**src/rtl/seq_gen_pkg.sv**
```systemverilog
// Shared types and default sizing for the serial sequence generator and its detector partners.
package seq_gen_pkg;

  typedef enum logic [1:0] {IDLE, SHIFT, GAP, DONE} state_t;

  localparam int unsigned PAT_W_DEF   = 4;
  localparam int unsigned REP_W_DEF   = 4;
  localparam int unsigned GAP_CYC_DEF = 2;

endpackage

```
**src/rtl/seq_gen_cnt.sv**
```systemverilog
// Loadable down-counter with a zero flag; load takes priority over decrement.
module seq_gen_cnt #(
  parameter int unsigned W = 4
) (
  input  logic         clock,
  input  logic         reset_n,
  input  logic         load,
  input  logic [W-1:0] load_val,
  input  logic         dec,
  output logic [W-1:0] count,
  output logic         zero
);

  always_ff @(posedge clock or negedge reset_n) begin
    if (!reset_n) begin
      count <= '0;
    end else if (load) begin
      count <= load_val;
    end else if (dec) begin
      count <= count - W'(1);
    end
  end

  assign zero = (count == '0);

endmodule

```
**src/rtl/sequence_generator_io.sv**
```systemverilog
// Serial pattern transmitter: sends a latched pattern MSB-first, a given number of times,
// with optional idle gaps between repetitions and a done pulse at the end.
module sequence_generator_io
  import seq_gen_pkg::*;
#(
  parameter int unsigned PAT_W   = PAT_W_DEF,
  parameter int unsigned REP_W   = REP_W_DEF,
  parameter int unsigned GAP_CYC = GAP_CYC_DEF
) (
  input  logic             clock,
  input  logic             reset_n,
  input  logic             in_valid,
  output logic             in_ready,
  input  logic [PAT_W-1:0] in_pattern,
  input  logic [REP_W-1:0] in_reps,
  output logic             o,
  output logic             o_valid,
  output logic             busy,
  output logic             done
);

  localparam int unsigned IdxW = $clog2(PAT_W);
  localparam int unsigned GapW = (GAP_CYC == 0) ? 1 : $clog2(GAP_CYC + 1);
  localparam logic [IdxW-1:0] IdxMsb = IdxW'(PAT_W - 1);

  state_t           state_q, state_d;
  logic [PAT_W-1:0] pattern_q;
  logic             accept;
  logic             o_d, o_valid_d, done_d;

  logic             idx_load, idx_dec, idx_zero;
  logic [IdxW-1:0]  idx_cnt, idx_next;
  logic             rep_load, rep_dec, rep_zero;
  logic [REP_W-1:0] rep_cnt;
  logic             gap_load, gap_dec, gap_zero;
  logic [GapW-1:0]  gap_cnt;
  logic             unused_zero;

  assign accept      = in_valid && in_ready;
  assign in_ready    = (state_q == IDLE);
  assign busy        = (state_q != IDLE);
  assign unused_zero = rep_zero ^ gap_zero;

  seq_gen_cnt #(.W(IdxW)) u_bit_idx (
    .clock    (clock),
    .reset_n  (reset_n),
    .load     (idx_load),
    .load_val (IdxMsb),
    .dec      (idx_dec),
    .count    (idx_cnt),
    .zero     (idx_zero)
  );

  seq_gen_cnt #(.W(REP_W)) u_rep_left (
    .clock    (clock),
    .reset_n  (reset_n),
    .load     (rep_load),
    .load_val (in_reps),
    .dec      (rep_dec),
    .count    (rep_cnt),
    .zero     (rep_zero)
  );

  seq_gen_cnt #(.W(GapW)) u_gap_cnt (
    .clock    (clock),
    .reset_n  (reset_n),
    .load     (gap_load),
    .load_val (GapW'(GAP_CYC)),
    .dec      (gap_dec),
    .count    (gap_cnt),
    .zero     (gap_zero)
  );

  always_ff @(posedge clock or negedge reset_n) begin
    if (!reset_n) begin
      state_q   <= IDLE;
      pattern_q <= '0;
      o         <= 1'b0;
      o_valid   <= 1'b0;
      done      <= 1'b0;
    end else begin
      state_q <= state_d;
      o       <= o_d;
      o_valid <= o_valid_d;
      done    <= done_d;
      if (accept) begin
        pattern_q <= in_pattern;
      end
    end
  end

  always_comb begin
    state_d  = state_q;
    idx_load = 1'b0;
    idx_dec  = 1'b0;
    rep_load = 1'b0;
    rep_dec  = 1'b0;
    gap_load = 1'b0;
    gap_dec  = 1'b0;
    unique case (state_q)
      IDLE: begin
        if (accept) begin
          if (in_reps != '0) begin
            state_d  = SHIFT;
            idx_load = 1'b1;
            rep_load = 1'b1;
          end else begin
            state_d = DONE;
          end
        end
      end
      SHIFT: begin
        if (!idx_zero) begin
          idx_dec = 1'b1;
        end else begin
          // Last bit of a repetition is on the wire this cycle.
          rep_dec = 1'b1;
          if (rep_cnt == REP_W'(1)) begin
            state_d = DONE;
          end else if (GAP_CYC == 0) begin
            idx_load = 1'b1;
          end else begin
            state_d  = GAP;
            gap_load = 1'b1;
          end
        end
      end
      GAP: begin
        if (gap_cnt == GapW'(1)) begin
          state_d  = SHIFT;
          idx_load = 1'b1;
        end else begin
          gap_dec = 1'b1;
        end
      end
      DONE:    state_d = IDLE;
      default: state_d = IDLE;
    endcase
  end

  // Outputs are registered, so they are derived from the state being entered.
  always_comb begin
    o_d       = 1'b0;
    o_valid_d = 1'b0;
    done_d    = 1'b0;
    idx_next  = idx_load ? IdxMsb : (idx_cnt - IdxW'(1));
    case (state_d)
      SHIFT: begin
        o_valid_d = 1'b1;
        o_d       = (state_q == IDLE) ? in_pattern[PAT_W-1] : pattern_q[idx_next];
      end
      DONE:    done_d = 1'b1;
      default: ;
    endcase
  end

endmodule

```
**config.mk**
```make
export PLATFORM = asap7
export DESIGN_NAME = sequence_generator_io
export DESIGN_NICKNAME = d
export VERILOG_FILES = /design/src/rtl/seq_gen_pkg.sv /design/src/rtl/seq_gen_cnt.sv /design/src/rtl/sequence_generator_io.sv
export SDC_FILE = /design/constraint.sdc
export NUM_CORES = 1
export LEC_CHECK = 0
export ABC_AREA = 1
export BUFFER_PORTS_ARGS = -buffer_cell BUFx2_ASAP7_75t_R
export CAP_MARGIN = 10
export CORE_MARGIN = 1.2
export CORE_UTILIZATION = 57
export CORNER = BC
export CTS_CLUSTER_DIAMETER = 40
export DETAILED_ROUTE_END_ITERATION = 12
export GPL_TIMING_DRIVEN = 1
export PLACE_DENSITY = 0.77
export SLEW_MARGIN = 10
export SYNTH_ARGS = -nofsm -noshare
export SYNTH_HDL_FRONTEND = slang
export SYNTH_SLANG_ARGS = --single-unit
export TNS_END_PERCENT = 100
```
**constraint.sdc**
```tcl
# times in ps, capacitances in fF
create_clock -name clock -period 189 [get_ports clock]
set_input_delay 9.45 -clock clock [delete_from_list [all_inputs] [get_ports clock]]
set_output_delay 9.45 -clock clock [all_outputs]
set_load 0.5 [all_outputs]
```
# == Word-level counts from Yosys, hierarchy flattened ==
# Cells that the tools add are included.
# totals
reg_bits,17
latch_bits,0
mem_bits_rw,0
mem_bits_ro,0
in_bits,11
out_inout_bits,5
word_cells,60
memories,0
# op_classes
n_addsub,3
mul,0
div_mod_pow,0
n_lt_le_gt_ge,1
eq_ne,7
shifts,0
muxes,33
bitwise_logic,0
reduce_logical,8
# ops
op,count
1-bit two-way mux,19
2-bit two-way mux,9
4-bit two-way mux,2
2-bit one-hot mux with 4 select lines,1
2-bit nonzero test,4
"2-bit by 1-bit == test with 1-bit output, second input constant",3
"2-bit == test, second input constant",3
"4-bit by 1-bit == test with 1-bit output, second input constant",1
2-bit logical NOT,2
4-bit nonzero test,1
"2-bit by 1-bit subtractor with 2-bit output, second input constant",2
"4-bit by 1-bit subtractor with 4-bit output, second input constant",1
"2-bit by 3-bit less-than comparator with 1-bit output, second input constant",1
1-bit binary-select mux with 2-bit select,1
1-bit one-hot mux with 2 select lines,1
1-bit logical AND,1

# == Depth between registers and ports, before layout ==
# Gate-level depths: netlist of the first run.
# depth
ltp_word,9
mapped_depth,9
depth_no_buf,9

# == Cells and area by module ==
# From an unflattened synthesis of the first run, not the netlist that was laid out.
# unflattened
hier_cells,143
area_unflattened_um2,18.823
# by_module_without_submodules
mod,instances,cells_per_inst,area_each_um2,seq_area_each_um2
sequence_generator_io,1,78,9.783,3.412
seq_gen_cnt at u_bit_idx ...,2,18,2.274,0.758
seq_gen_cnt at u_rep_left,1,29,4.491,1.516

# == Worst setup path after synthesis of the first run ==
# No wires, ideal clock.
# synth_timing
kind,register to register
start,register state_q[0]
end,register u_bit_idx.count[0]
setup_ps,15.1
t_arrival_ps,160.2
required_time_ps,173.9
path_slack_ps,13.7
path_stages_with_launch,7
path_buffers,0
synth_period_minus_slack_ps,175.3
path_cell_list,DFFASRHQNx1 > NAND2x2 > NOR2x2 > AOI211x1 > AND2x4 > INVx4 > OAI21x1
# synth_via
elab_chain_len,5
elab_cells_between_ends,9
cone_classes,eq/ne: 2; mux: 4; reduce/logical: 3
# synth_rtl
item,line,text
from (decl),sequence_generator_io.sv:26,"state_t state_q, state_d;"
from (signal assigned),sequence_generator_io.sv:82,state_q <= state_d;
2-bit logical NOT,"sequence_generator_io.sv:40, sequence_generator_io.sv:100",
1-bit logical AND,sequence_generator_io.sv:39,assign accept = in_valid && in_ready;
1-bit two-way mux,sequence_generator_io.sv:102,if (accept) begin
1-bit one-hot mux with 2 select lines,sequence_generator_io.sv:100,unique case (state_q)
2-bit two-way mux / 2-bit nonzero test (equally long branches),n/a,
to (signal assigned),seq_gen_cnt.sv:18,count <= load_val;
to (signal assigned),seq_gen_cnt.sv:20,count <= count - W'(1);
to (decl),seq_gen_cnt.sv:10,"output logic [W-1:0] count,"
# Parallel ways exist; a longest one is shown, timed or not.
# A chain may end at the register's enable or synchronous reset.

# == Worst setup path in the final report of the first run ==
# layout_timing
start,register state_q[1]
end,register o
# layout_via
elab_chain_len,9
elab_cells_between_ends,17
cone_classes,eq/ne: 4; mux: 11; reduce/logical: 2
# layout_rtl
item,line,text
2-bit logical NOT,"sequence_generator_io.sv:40, sequence_generator_io.sv:100, sequence_generator_io.sv:150",
1-bit logical AND,sequence_generator_io.sv:39,
1-bit two-way mux,sequence_generator_io.sv:102,
1-bit one-hot mux with 2 select lines,sequence_generator_io.sv:100,
2-bit two-way mux,sequence_generator_io.sv:146,idx_next = idx_load ? IdxMsb : (idx_cnt - IdxW'(1));
1-bit binary-select mux with 2-bit select,sequence_generator_io.sv:150,o_d = (state_q == IDLE) ? in_pattern[PAT_W-1] : pattern_q[idx_next];
1-bit two-way mux (not written as such),sequence_generator_io.sv:150,
1-bit two-way mux,sequence_generator_io.sv:150,
1-bit two-way mux *,sequence_generator_io.sv:147,case (state_d)
net o_d,sequence_generator_io.sv:29,"logic o_d, o_valid_d, done_d;"
to (signal assigned),sequence_generator_io.sv:78,o <= 1'b0;
to (signal assigned),sequence_generator_io.sv:83,o <= o_d;
to (decl),sequence_generator_io.sv:16,"output logic o,"
# Mark *: on every way through the listed nets, which the timed path passes. The rest lies on a longest branch. The select of a mux whose other input is x is not followed.

==> results_dict.tcl, run 1 <==
set metrics [dict create \
    status "finished clean" \
    comb_power_share_pct 10.0 \
    slew_violations 0 \
    internal_power_mw 0.135 \
    hpwlAfterDp_um 220 \
    numCtsBuffers 3 \
    rsz0062_at_grt "no" \
    p_sw_mw 0.0532 \
    drive_gt1_share_pct 36.7 \
    finClkSkew_ps 2.26 \
    vias 1104 \
    die_h_um 7.74 \
    sw_frac_of_total_pct 28.3 \
    fin_crit_sh_pct 94.1 \
    clk_latency_ps 33 \
    cts.sinks 17 \
    dr.pass1.iters 2 \
    synth-xor-area-share_pct 4.94 \
    syn_area_per_cell_um2 0.140 \
    ys_ff_latch 17 \
    whs_ps 3.30 \
    finalSetupViolCount 0 \
    wl_per_cell_um 1.34 \
    ctsResizeCount 0 \
    grt_pass1_wl_um 473 \
    fin_nets 178 \
    synth-seq-area-share_pct 39.7 \
    utilization_pct 75.6 \
    cts_htree_levels 1 \
    max-slew-margin-rel_pct 81.0 \
    synth_comb_area_leader "simple AND/OR/NAND/NOR gates" \
    clkTransAtPathRegs_ps 22 \
    ir_worst_vdd_mv 5.27 \
    cts_buffer_depth 2 \
    seq_power_share_pct 52.4 \
    vias_per_cell 5.41 \
    r2r-start "state_q[1]" \
    synth_ff_type "DFFASRHQNx1" \
    fmaxAchievable_mhz 5620 \
    clock-root-buffer "BUFx2" \
    seq_area_um2 6.44 \
    crit_start "state_q[1]" \
    initial_core_util_pct 59.8 \
    gp_congestion 0.458 \
    multiInputGateArea_um2 8.70 \
    die-area_um2 59.8 \
    area_growth_pct 26.4 \
    track_usage_pct 6.26 \
    fill_cells 156 \
    synth_compound_area_share_pct 15.5 \
    synth_top_cell_area_share_pct 39.7 \
    crit_arrival_ps 198 \
    worstMarginPinSlew_ps 60.8 \
    synthTopCellsByCount "DFFASRHQNx1 (17), NOR2x1 (17), AO21x1 (14), INVx1 (12), NAND2x1 (12)" \
    yosys.area.top_type "DFFASRHQNx1" \
    wirelength_um 274 \
    critPathLaunchType "flop" \
    tns_ps 0 \
    crit_path_end_kind "flop" \
    yosys-top-cells-area "DFFASRHQNx1 (40%), NOR2x1 (9.2%), AO21x1 (7.5%), NAND2x1 (6.5%), AND2x4 (3.6%)" \
    drc_errors 0 \
    min_period_ps 178 \
    cts_tree "done" \
    yosys_warnings 1 \
    die-width_um 7.74 \
    netlist_area_um2 16.2 \
    synthArstFlopShare_pct 100 \
    worstPathMaxFanout 4 \
    grt_max_degree 18 \
    core_area_um2 27.1 \
    io_pins 16 \
    final_hold_viol_count 0 \
    leakagePower_nw 12.8 \
    num_antenna_cells 0 \
    crit_required_ps 209 \
    worstHoldPathType "input port to asynchronous set/reset pin" \
    port_buffers 15 \
    grt_pass1_vias 1102 \
    cap_viol_max_count 0 \
    power.density_nw_per_um2 9160 \
    pwr-share-clk_pct 37.6 \
    yosys.area_share.simple_pct 33.2 \
    synthCells 116 \
    antenna_left 0 \
    synth_fa_ha_area_share_pct 0 \
    drt-initial-drc-count 15 \
    crit_type "flop to flop" \
    grt_overflow_total 0 \
    synth_cell_type_count 25 \
    rows 19 \
]
==> area by class of cell <==
class	count	share of cell area (%)
Multi-Input combinational cell	81	42.4
Inverter	15	3.62
Sequential cell	17	31.4
Clock buffer	4	1.42
Tap cell	38	5.40
Timing Repair Buffer	32	12.1
Tie cell	17	3.62
==> path summary, 6_finish.rpt <==
path	endpoint	slack (ps)	depth (start not counted)
worst max-delay path	o	11	8
worst min-delay path	u_gap_cnt.count[0]	3	3
worst max register to register	o	11	8
worst min register to register	u_rep_left.count[3]	53	2
max in group asynchronous	pattern_q[1]	172	3
min in group clock	u_rep_left.count[0]	5	3
==> cells in the final DEF, fill, tap and decap left out, types with 4 or more instances in the layout <==
master / instances
NOR2x1: 17
NAND2x1: 12
INVx1: 12
BUFx2: 30
AND2x4: 4
BUFx3: 5
OAI21x1: 4
AND2x2: 4
AND3x1: 4
DFFASRHQNx1: 17
AO21x1: 14
TIEHIx1: 17
==> kinds of logic (layout without fill, tap and decap cells) <==
group / Yosys count / count (layout)
and+or+nand+nor: 52 / 52
AOI/OAI and AO/OA: 24 / 24
DFF: 17 / 17
buffers and inverters: 17 / 51
xor gates and xnor gates: 5 / 5
other: 1 / 17
==> layer usage <==
layer | track usage, % | part of all wire, % | wire [um]
M2 | 10.9 | 34 | 94
M3 | 14.7 | 56 | 153
M4 | 1.12 | 2.6 | 7
M5 | 3.45 | 6.6 | 18
M6 | 0 | 0 | 0
M7 | 0 | 0 | 0
==> state kept, by name, indices dropped and copies added (netlist names) <==
register and flops:
pattern_q 4, done 1, o 1, u_gap_cnt.count 2, u_rep_left.count 4, u_bit_idx.count 2, state_q 2, o_valid 1
==> worst max-delay path: stages, from the launching register on <==
cell         delay (ps)
DFFASRHQNx1          55
BUFx3                20
AND2x4               14
NAND2x1               7
OAI21x1              20
NOR2x1               17
NAND2x1              12
NAND2x1               9
AOI21x1               9
==> power by group through the flow <==
stage          sequential, mW  clock, mW  combinational, mW
2_1_floorplan           0.102          0            0.00468
3_3_place_gp            0.102          0             0.0135
3_5_place_dp            0.102          0             0.0136
4_1_cts                0.0985     0.0714             0.0186
5_1_grt                0.0984     0.0755             0.0198
6_report               0.0985     0.0708             0.0187
==> per-stage QoR <==
stage	power, mW	cell area, um^2	setup slack (ps)	cells
3_3_place_gp	0.115	19.3	8.60	188
4_1_cts	0.189	20.4	2.75	203
3_5_place_dp	0.115	19.3	4.34	188
2_1_floorplan	0.106	16.9	13.7	132
5_1_grt	0.194	20.5	5.87	204
6_report	0.188	20.5	11.2	204
==> what timing repair did <==
action                                  in CTS  in global routing
endpoints found under the setup margin       0                  2
endpoints found under the hold margin       22                  0
setup buffers                                0                  1
hold buffers                                11                  0
No activity file was read; power rests on OpenSTA's default activity.
==> run 2, diff against run 1 <==
--- a/config.mk
+++ b/config.mk
@@ -5,16 +5,16 @@
 export SDC_FILE = /design/constraint.sdc
 export NUM_CORES = 1
 export LEC_CHECK = 0
-export ABC_AREA = 1
+export ABC_CLOCK_PERIOD_IN_PS = 189
 export BUFFER_PORTS_ARGS = -buffer_cell BUFx2_ASAP7_75t_R
 export CAP_MARGIN = 10
 export CORE_MARGIN = 1.2
-export CORE_UTILIZATION = 57
+export CORE_UTILIZATION = 56
 export CORNER = BC
 export CTS_CLUSTER_DIAMETER = 40
 export DETAILED_ROUTE_END_ITERATION = 12
 export GPL_TIMING_DRIVEN = 1
-export PLACE_DENSITY = 0.77
+export PLACE_DENSITY = 0.76
 export SLEW_MARGIN = 10
 export SYNTH_ARGS = -nofsm -noshare
 export SYNTH_HDL_FRONTEND = slang
==> results_dict.tcl, run 2 <==
set metrics [dict create \
    drc_errors 0 \
    track_usage_pct 6.68 \
    fin_nets 166 \
    synth_top_cell_area_share_pct 43.7 \
    num_antenna_cells 0 \
    max-slew-margin-rel_pct 82.4 \
    core_area_um2 24.7 \
    postLayoutCellArea_um2 19.0 \
    reg_top3 "pattern_q: 4 flops, u_rep_left.count: 4 flops" \
    cts.sinks 17 \
    placed_area_um2 17.6 \
    clkTransAtPathRegs_ps 22 \
    vias_per_cell 5.71 \
    grt_max_degree 18 \
    slew_violations 0 \
    yosys-top-cells-area "DFFASRHQNx1 (44%), OA21x2 (4.8%), NAND2x1 (4.7%), INVx1 (3.3%), XNOR2x2 (3.3%)" \
    wirelength_um 279 \
    initial_core_util_pct 59.8 \
    tns_ps 0 \
    gp_congestion 0.536 \
    reg2reg_slack_ps 3 \
    layout_common_cells "BUFx2 (35), DFFASRHQNx1 (17), TIEHIx1 (17)" \
    yosys_warnings 1 \
    crit_required_ps 209 \
    netlist_area_um2 14.8 \
    grt_pass1_wl_um 491 \
    antenna_left 0 \
    cp_cell_sequence "BUFx3 -> AND2x2 -> AO221x2 -> AOI21x1 -> OA211x2" \
    rr_endpoint "o" \
    cts_tree "done" \
    cts_htree_levels 1 \
    port_buffers 15 \
    final_hold_viol_count 0 \
    synthArstFlopShare_pct 100 \
    clk_latency_ps 33 \
    hpwlAfterDp_um 207 \
    vias 1085 \
    crit_path_end_kind "flop" \
    rows 18 \
    synthCells 102 \
    critPathLaunchType "flop" \
    wl_per_cell_um 1.47 \
    synth_ff_type "DFFASRHQNx1" \
    syn_area_per_cell_um2 0.145 \
    fin_crit_sh_pct 98.2 \
    crit_type "flop to flop" \
    ctsResizeCount 0 \
    rr_worst_depth 5 \
    m3RoutedLength_um 143 \
    grt_overflow_total 0 \
    synthTopCellsByCount "DFFASRHQNx1 (17), INVx1 (11), NAND2x1 (8), OA21x2 (7)" \
    finalSetupViolCount 0 \
    io_pins 16 \
    yosys.area.top_type "DFFASRHQNx1" \
    fmaxAchievable_mhz 5390 \
    cap_viol_max_count 0 \
    ys_ff_latch 17 \
    synth-seq-area-share_pct 43.7 \
    min_period_ps 186 \
    wl_m4_um 25 \
    crit_arrival_ps 205 \
    worstMarginPinSlew_ps 56.3 \
    cts_buffer_depth 2 \
    grt_pass1_vias 1090 \
    area_growth_pct 29.0 \
    die-area_um2 56.7 \
    drive_gt1_share_pct 44.8 \
    ctsHoldBuffers 15 \
    drt-initial-drc-count 15 \
    utilization_pct 77.1 \
    worstHoldPathType "input port to asynchronous set/reset pin" \
    synth_cell_type_count 31 \
    m2Wirelength_um 95 \
    die-width_um 7.53 \
    numCtsBuffers 3 \
    ir_worst_vdd_mv 7.29 \
    crit_path_max_incr_delay_ps 61 \
    worstPathMaxFanout 5 \
    finalPower_mw 0.330 \
    finClkSkew_ps 2.76 \
    dr.pass1.iters 3 \
    post-cts-setup-buffers 0 \
    final_common_cell "BUFx2" \
    clock-root-buffer "BUFx2" \
    rsz0062_at_grt "no" \
    leakagePower_nw 9.51 \
    r2r-start "state_q[0]" \
    power.density_nw_per_um2 17300 \
    die_h_um 7.53 \
    synth_most_common_cell "DFFASRHQNx1" \
    cp_slowest_cell "DFFASRHQNx1" \
    status "finished clean" \
    whs_ps 2.53 \
]
==> run 2: where the power goes <==
| group | leakage, nW | internal [mW] | switching [mW] | total [mW] |
|---|---|---|---|---|
| clock | 0.174 | 0.0283 | 0.0417 | 0.0700 |
| sequential | 1.98 | 0.124 | 0.0144 | 0.138 |
| combinational | 7.35 | 0.0661 | 0.0556 | 0.122 |
| total | 9.51 | 0.218 | 0.112 | 0.330 |
==> run 2: area by class of cell <==
| cell class | count | area [um^2] |
|---|---|---|
| Timing Repair Buffer | 37 | 2.78 |
| Clock buffer | 4 | 0.292 |
| Sequential cell | 17 | 6.44 |
| Tie cell | 17 | 0.744 |
| Multi-Input combinational cell | 66 | 7.07 |
| Tap cell | 36 | 1.05 |
| Inverter | 13 | 0.642 |
| Fill cell | 127 | 5.64 |
==> run 2: critical path: cells and delay by family (launching register included) <==
kind,cells,cell delay [ps]
compound gates,3,71
flops,1,61
buf+inv,1,24
simple gates,1,14
==> run 2: through the flow <==
stage / cells / setup WS [ps]
2_1_floorplan: 118 / 1.53
3_3_place_gp: 170 / 9.14
3_5_place_dp: 170 / 9.16
4_1_cts: 189 / 5.00
5_1_grt: 190 / 0.542
6_report: 190 / 3.39
==> run 2: cell families (layout without fill, tap and decap cells) <==
family	count (synthesis)	after routing	synth area share (%)
AND/OR/NAND/NOR	35	35	22.3
AO/OA/AOI/OAI	28	28	22.3
buffers and inverters	18	54	8.10
flip-flops	17	17	43.7
XOR/XNOR	3	3	3.26
other	1	17	0.296
==> run 2: how the worst max path moves through the flow <==
stage | startpoint | endpoint | slack [ps]
floorplan | state_q[0] | o | 2
CTS | state_q[0] | o | 5
detailed placement | state_q[0] | o | 9
global placement | state_q[0] | o | 9
finish | state_q[0] | o | 3
global route | state_q[0] | o | 0.5
==> run 2: metal layers <==
layer  track usage [%]  share of wire [%]  up-vias
M3                14.0                 51       56
M4                1.72                9.0       11
M6                   0                  0        0
M2                13.4                 34      579
M5                3.46                5.0        0
M1                   -                  -      439
M7                   0                  0        -
==> run 3, diff against run 2 <==
--- a/config.mk
+++ b/config.mk
@@ -9,14 +9,16 @@
 export BUFFER_PORTS_ARGS = -buffer_cell BUFx2_ASAP7_75t_R
 export CAP_MARGIN = 10
 export CORE_MARGIN = 1.2
-export CORE_UTILIZATION = 56
+export CORE_UTILIZATION = 57
 export CORNER = BC
 export CTS_CLUSTER_DIAMETER = 40
 export DETAILED_ROUTE_END_ITERATION = 12
 export GPL_TIMING_DRIVEN = 1
-export PLACE_DENSITY = 0.76
+export PLACE_DENSITY = 0.77
 export SLEW_MARGIN = 10
 export SYNTH_ARGS = -nofsm -noshare
 export SYNTH_HDL_FRONTEND = slang
+export SYNTH_HIERARCHICAL = 1
+export SYNTH_MINIMUM_KEEP_SIZE = 0
 export SYNTH_SLANG_ARGS = --single-unit
 export TNS_END_PERCENT = 100
==> results_dict.tcl, run 3 <==
set metrics [dict create \
    wl_m4_um 21 \
    cap_viol_max_count 0 \
    critPathLaunchType "flop" \
    crit_type "flop to flop" \
    die-area_um2 57.0 \
    worstPathMaxFanout 6 \
    postLayoutCellArea_um2 19.8 \
    area_growth_pct 30.8 \
    cp_cell_sequence "INVx1 -> AND3x4 -> AND3x1 -> XNOR2x2 -> OAI21x1" \
    cpLargestDelayFamily "flip-flops" \
    rsz0062_at_grt "no" \
    layout_common_cells "BUFx2 (35), TIEHIx1 (20), INVx1 (19)" \
    syn_area_per_cell_um2 0.135 \
    fin_nets 178 \
    die_h_um 7.55 \
    fill_cells 129 \
    die-width_um 7.55 \
    grt_pass1_vias 1049 \
    track_usage_pct 5.80 \
    cts.sinks 17 \
    crit_required_ps 210 \
    port_buffers 15 \
    core_area_um2 24.7 \
    drt-initial-drc-count 12 \
    worstMarginPinSlew_ps 54.7 \
    preCtsSetupSlack_ps 23.4 \
    max-slew-margin-rel_pct 82.9 \
    tns_ps 0 \
    synthCells 112 \
    wirelength_um 252 \
    grt_overflow_total 0 \
    whs_ps 1.28 \
    gp_congestion 0.501 \
    cts_tree "done" \
    fin_crit_sh_pct 90.2 \
    finClkSkew_ps 2.43 \
    final_common_cell "BUFx2" \
    cp_slowest_cell "DFFASRHQNx1" \
    io_pins 16 \
    r2r-start "state_q[0]" \
    reg_top3 "pattern_q: 4 flops, u_rep_left/count: 4 flops" \
    ir_worst_vdd_mv 19.2 \
    crit_buf_inv 1 \
    slew_violations 0 \
    netlist_area_um2 15.1 \
    clock-root-buffer "BUFx2" \
    m3RoutedLength_um 130 \
    worstHoldPathType "input port to asynchronous set/reset pin" \
    final_hold_viol_count 0 \
    cts_buffer_depth 2 \
    cts_htree_levels 1 \
    m2Wirelength_um 91 \
    wl_per_cell_um 1.25 \
    clkTransAtPathRegs_ps 23 \
    leakagePower_nw 10.1 \
    hpwlAfterDp_um 187 \
    drive_gt1_share_pct 40.4 \
    antenna_left 0 \
    grt_pass1_wl_um 435 \
    placed_area_um2 18.1 \
    yosys_warnings 35 \
    fmaxAchievable_mhz 5870 \
    status "finished clean" \
    vias_per_cell 5.17 \
    crit_path_max_incr_delay_ps 55 \
    power.density_nw_per_um2 46300 \
    grt_max_degree 18 \
    finalSetupViolCount 0 \
    crit_arrival_ps 191 \
    timing.final.ws_setup_ps 18.6 \
    dr.pass1.iters 2 \
    finalPower_mw 0.916 \
    min_period_ps 170 \
    drc_errors 0 \
    crit_start "state_q[0]" \
    numCtsBuffers 3 \
    rows 18 \
    crit_path_end_kind "flop" \
    vias 1044 \
    num_antenna_cells 0 \
    initial_core_util_pct 61.3 \
    clk_latency_ps 33 \
]
## run 3: changes by cell type in the layout (fill, tap and decap cells not counted), sizes merged, moves of 2 or more
cell	delta
INV	+9
NOR2	+2
AO32	-3
TIEHI	+3
XNOR2	+2
OR3	-5
AO221	-2
AOI22	-3
XOR2	+3
AND2	+4
OA21	-3
OAI21	+5
## run 3: worst reg2reg max path, delay by kind of cell, from the launching register on
| kind | cells | stage delay, ps |
|---|---|---|
| buf+inv | 1 | 23 |
| compound gates | 1 | 8 |
| xor+xnor | 1 | 26 |
| simple gates | 2 | 47 |
| flops | 1 | 55 |
## run 3: worst paths after layout
check	depth (start not counted)	slack (ps)	to
max	5	19	u_rep_left/count[2]
min	3	1	u_rep_left/count[3]
max reg2reg	5	19	u_rep_left/count[2]
min reg2reg	2	51	pattern_q[0]
max in group asynchronous	3	173	done
min in group clock	4	1	u_rep_left/count[2]
## run 3: report_power, final
group | leakage, nW | switching, mW | total, mW | internal (mW)
Combinational | 7.79 | 0.248 | 0.529 | 0.281
Clock | 0.359 | 0.0453 | 0.102 | 0.0572
Sequential | 1.97 | 0.0490 | 0.285 | 0.236
Total | 10.1 | 0.342 | 0.916 | 0.574
## run 3: what timing repair did
action                    in CTS  in global routing
setup buffers                  0                  0
hold endpoints to repair      25                  1
gates resized for setup        0                  0
hold buffers                  16                  1
## run 3: per-layer routing
metal  track usage (%)  part of all wire [%]  vias up
M1                   -                     -      422
M7                   0                     0        -
M6                   0                     0        0
M5                2.35                   3.6        0
M4                1.79                   8.3        9
M2                11.7                    36      556
M3                12.3                    52       57
## run 3: area by class of cell
| class | count | area, um^2 | share of cell area [%] |
|---|---|---|---|
| tie cells | 21 | 0.919 | 4.64 |
| inverters | 22 | 1.01 | 5.08 |
| flip-flops and latches | 17 | 6.44 | 32.5 |
| clock buffers | 4 | 0.452 | 2.28 |
| well taps | 36 | 1.05 | 5.30 |
| multi-input cells | 66 | 7.25 | 36.6 |
| repair buffers | 36 | 2.68 | 13.5 |
## run 3: metrics by stage
step | cells | util [%]
after floorplan | 128 | -
after global placement | 181 | 73.4
after global routing | 202 | 80.3
after CTS | 201 | 80.0
after detailed placement | 181 | 73.4
final | 202 | 80.3
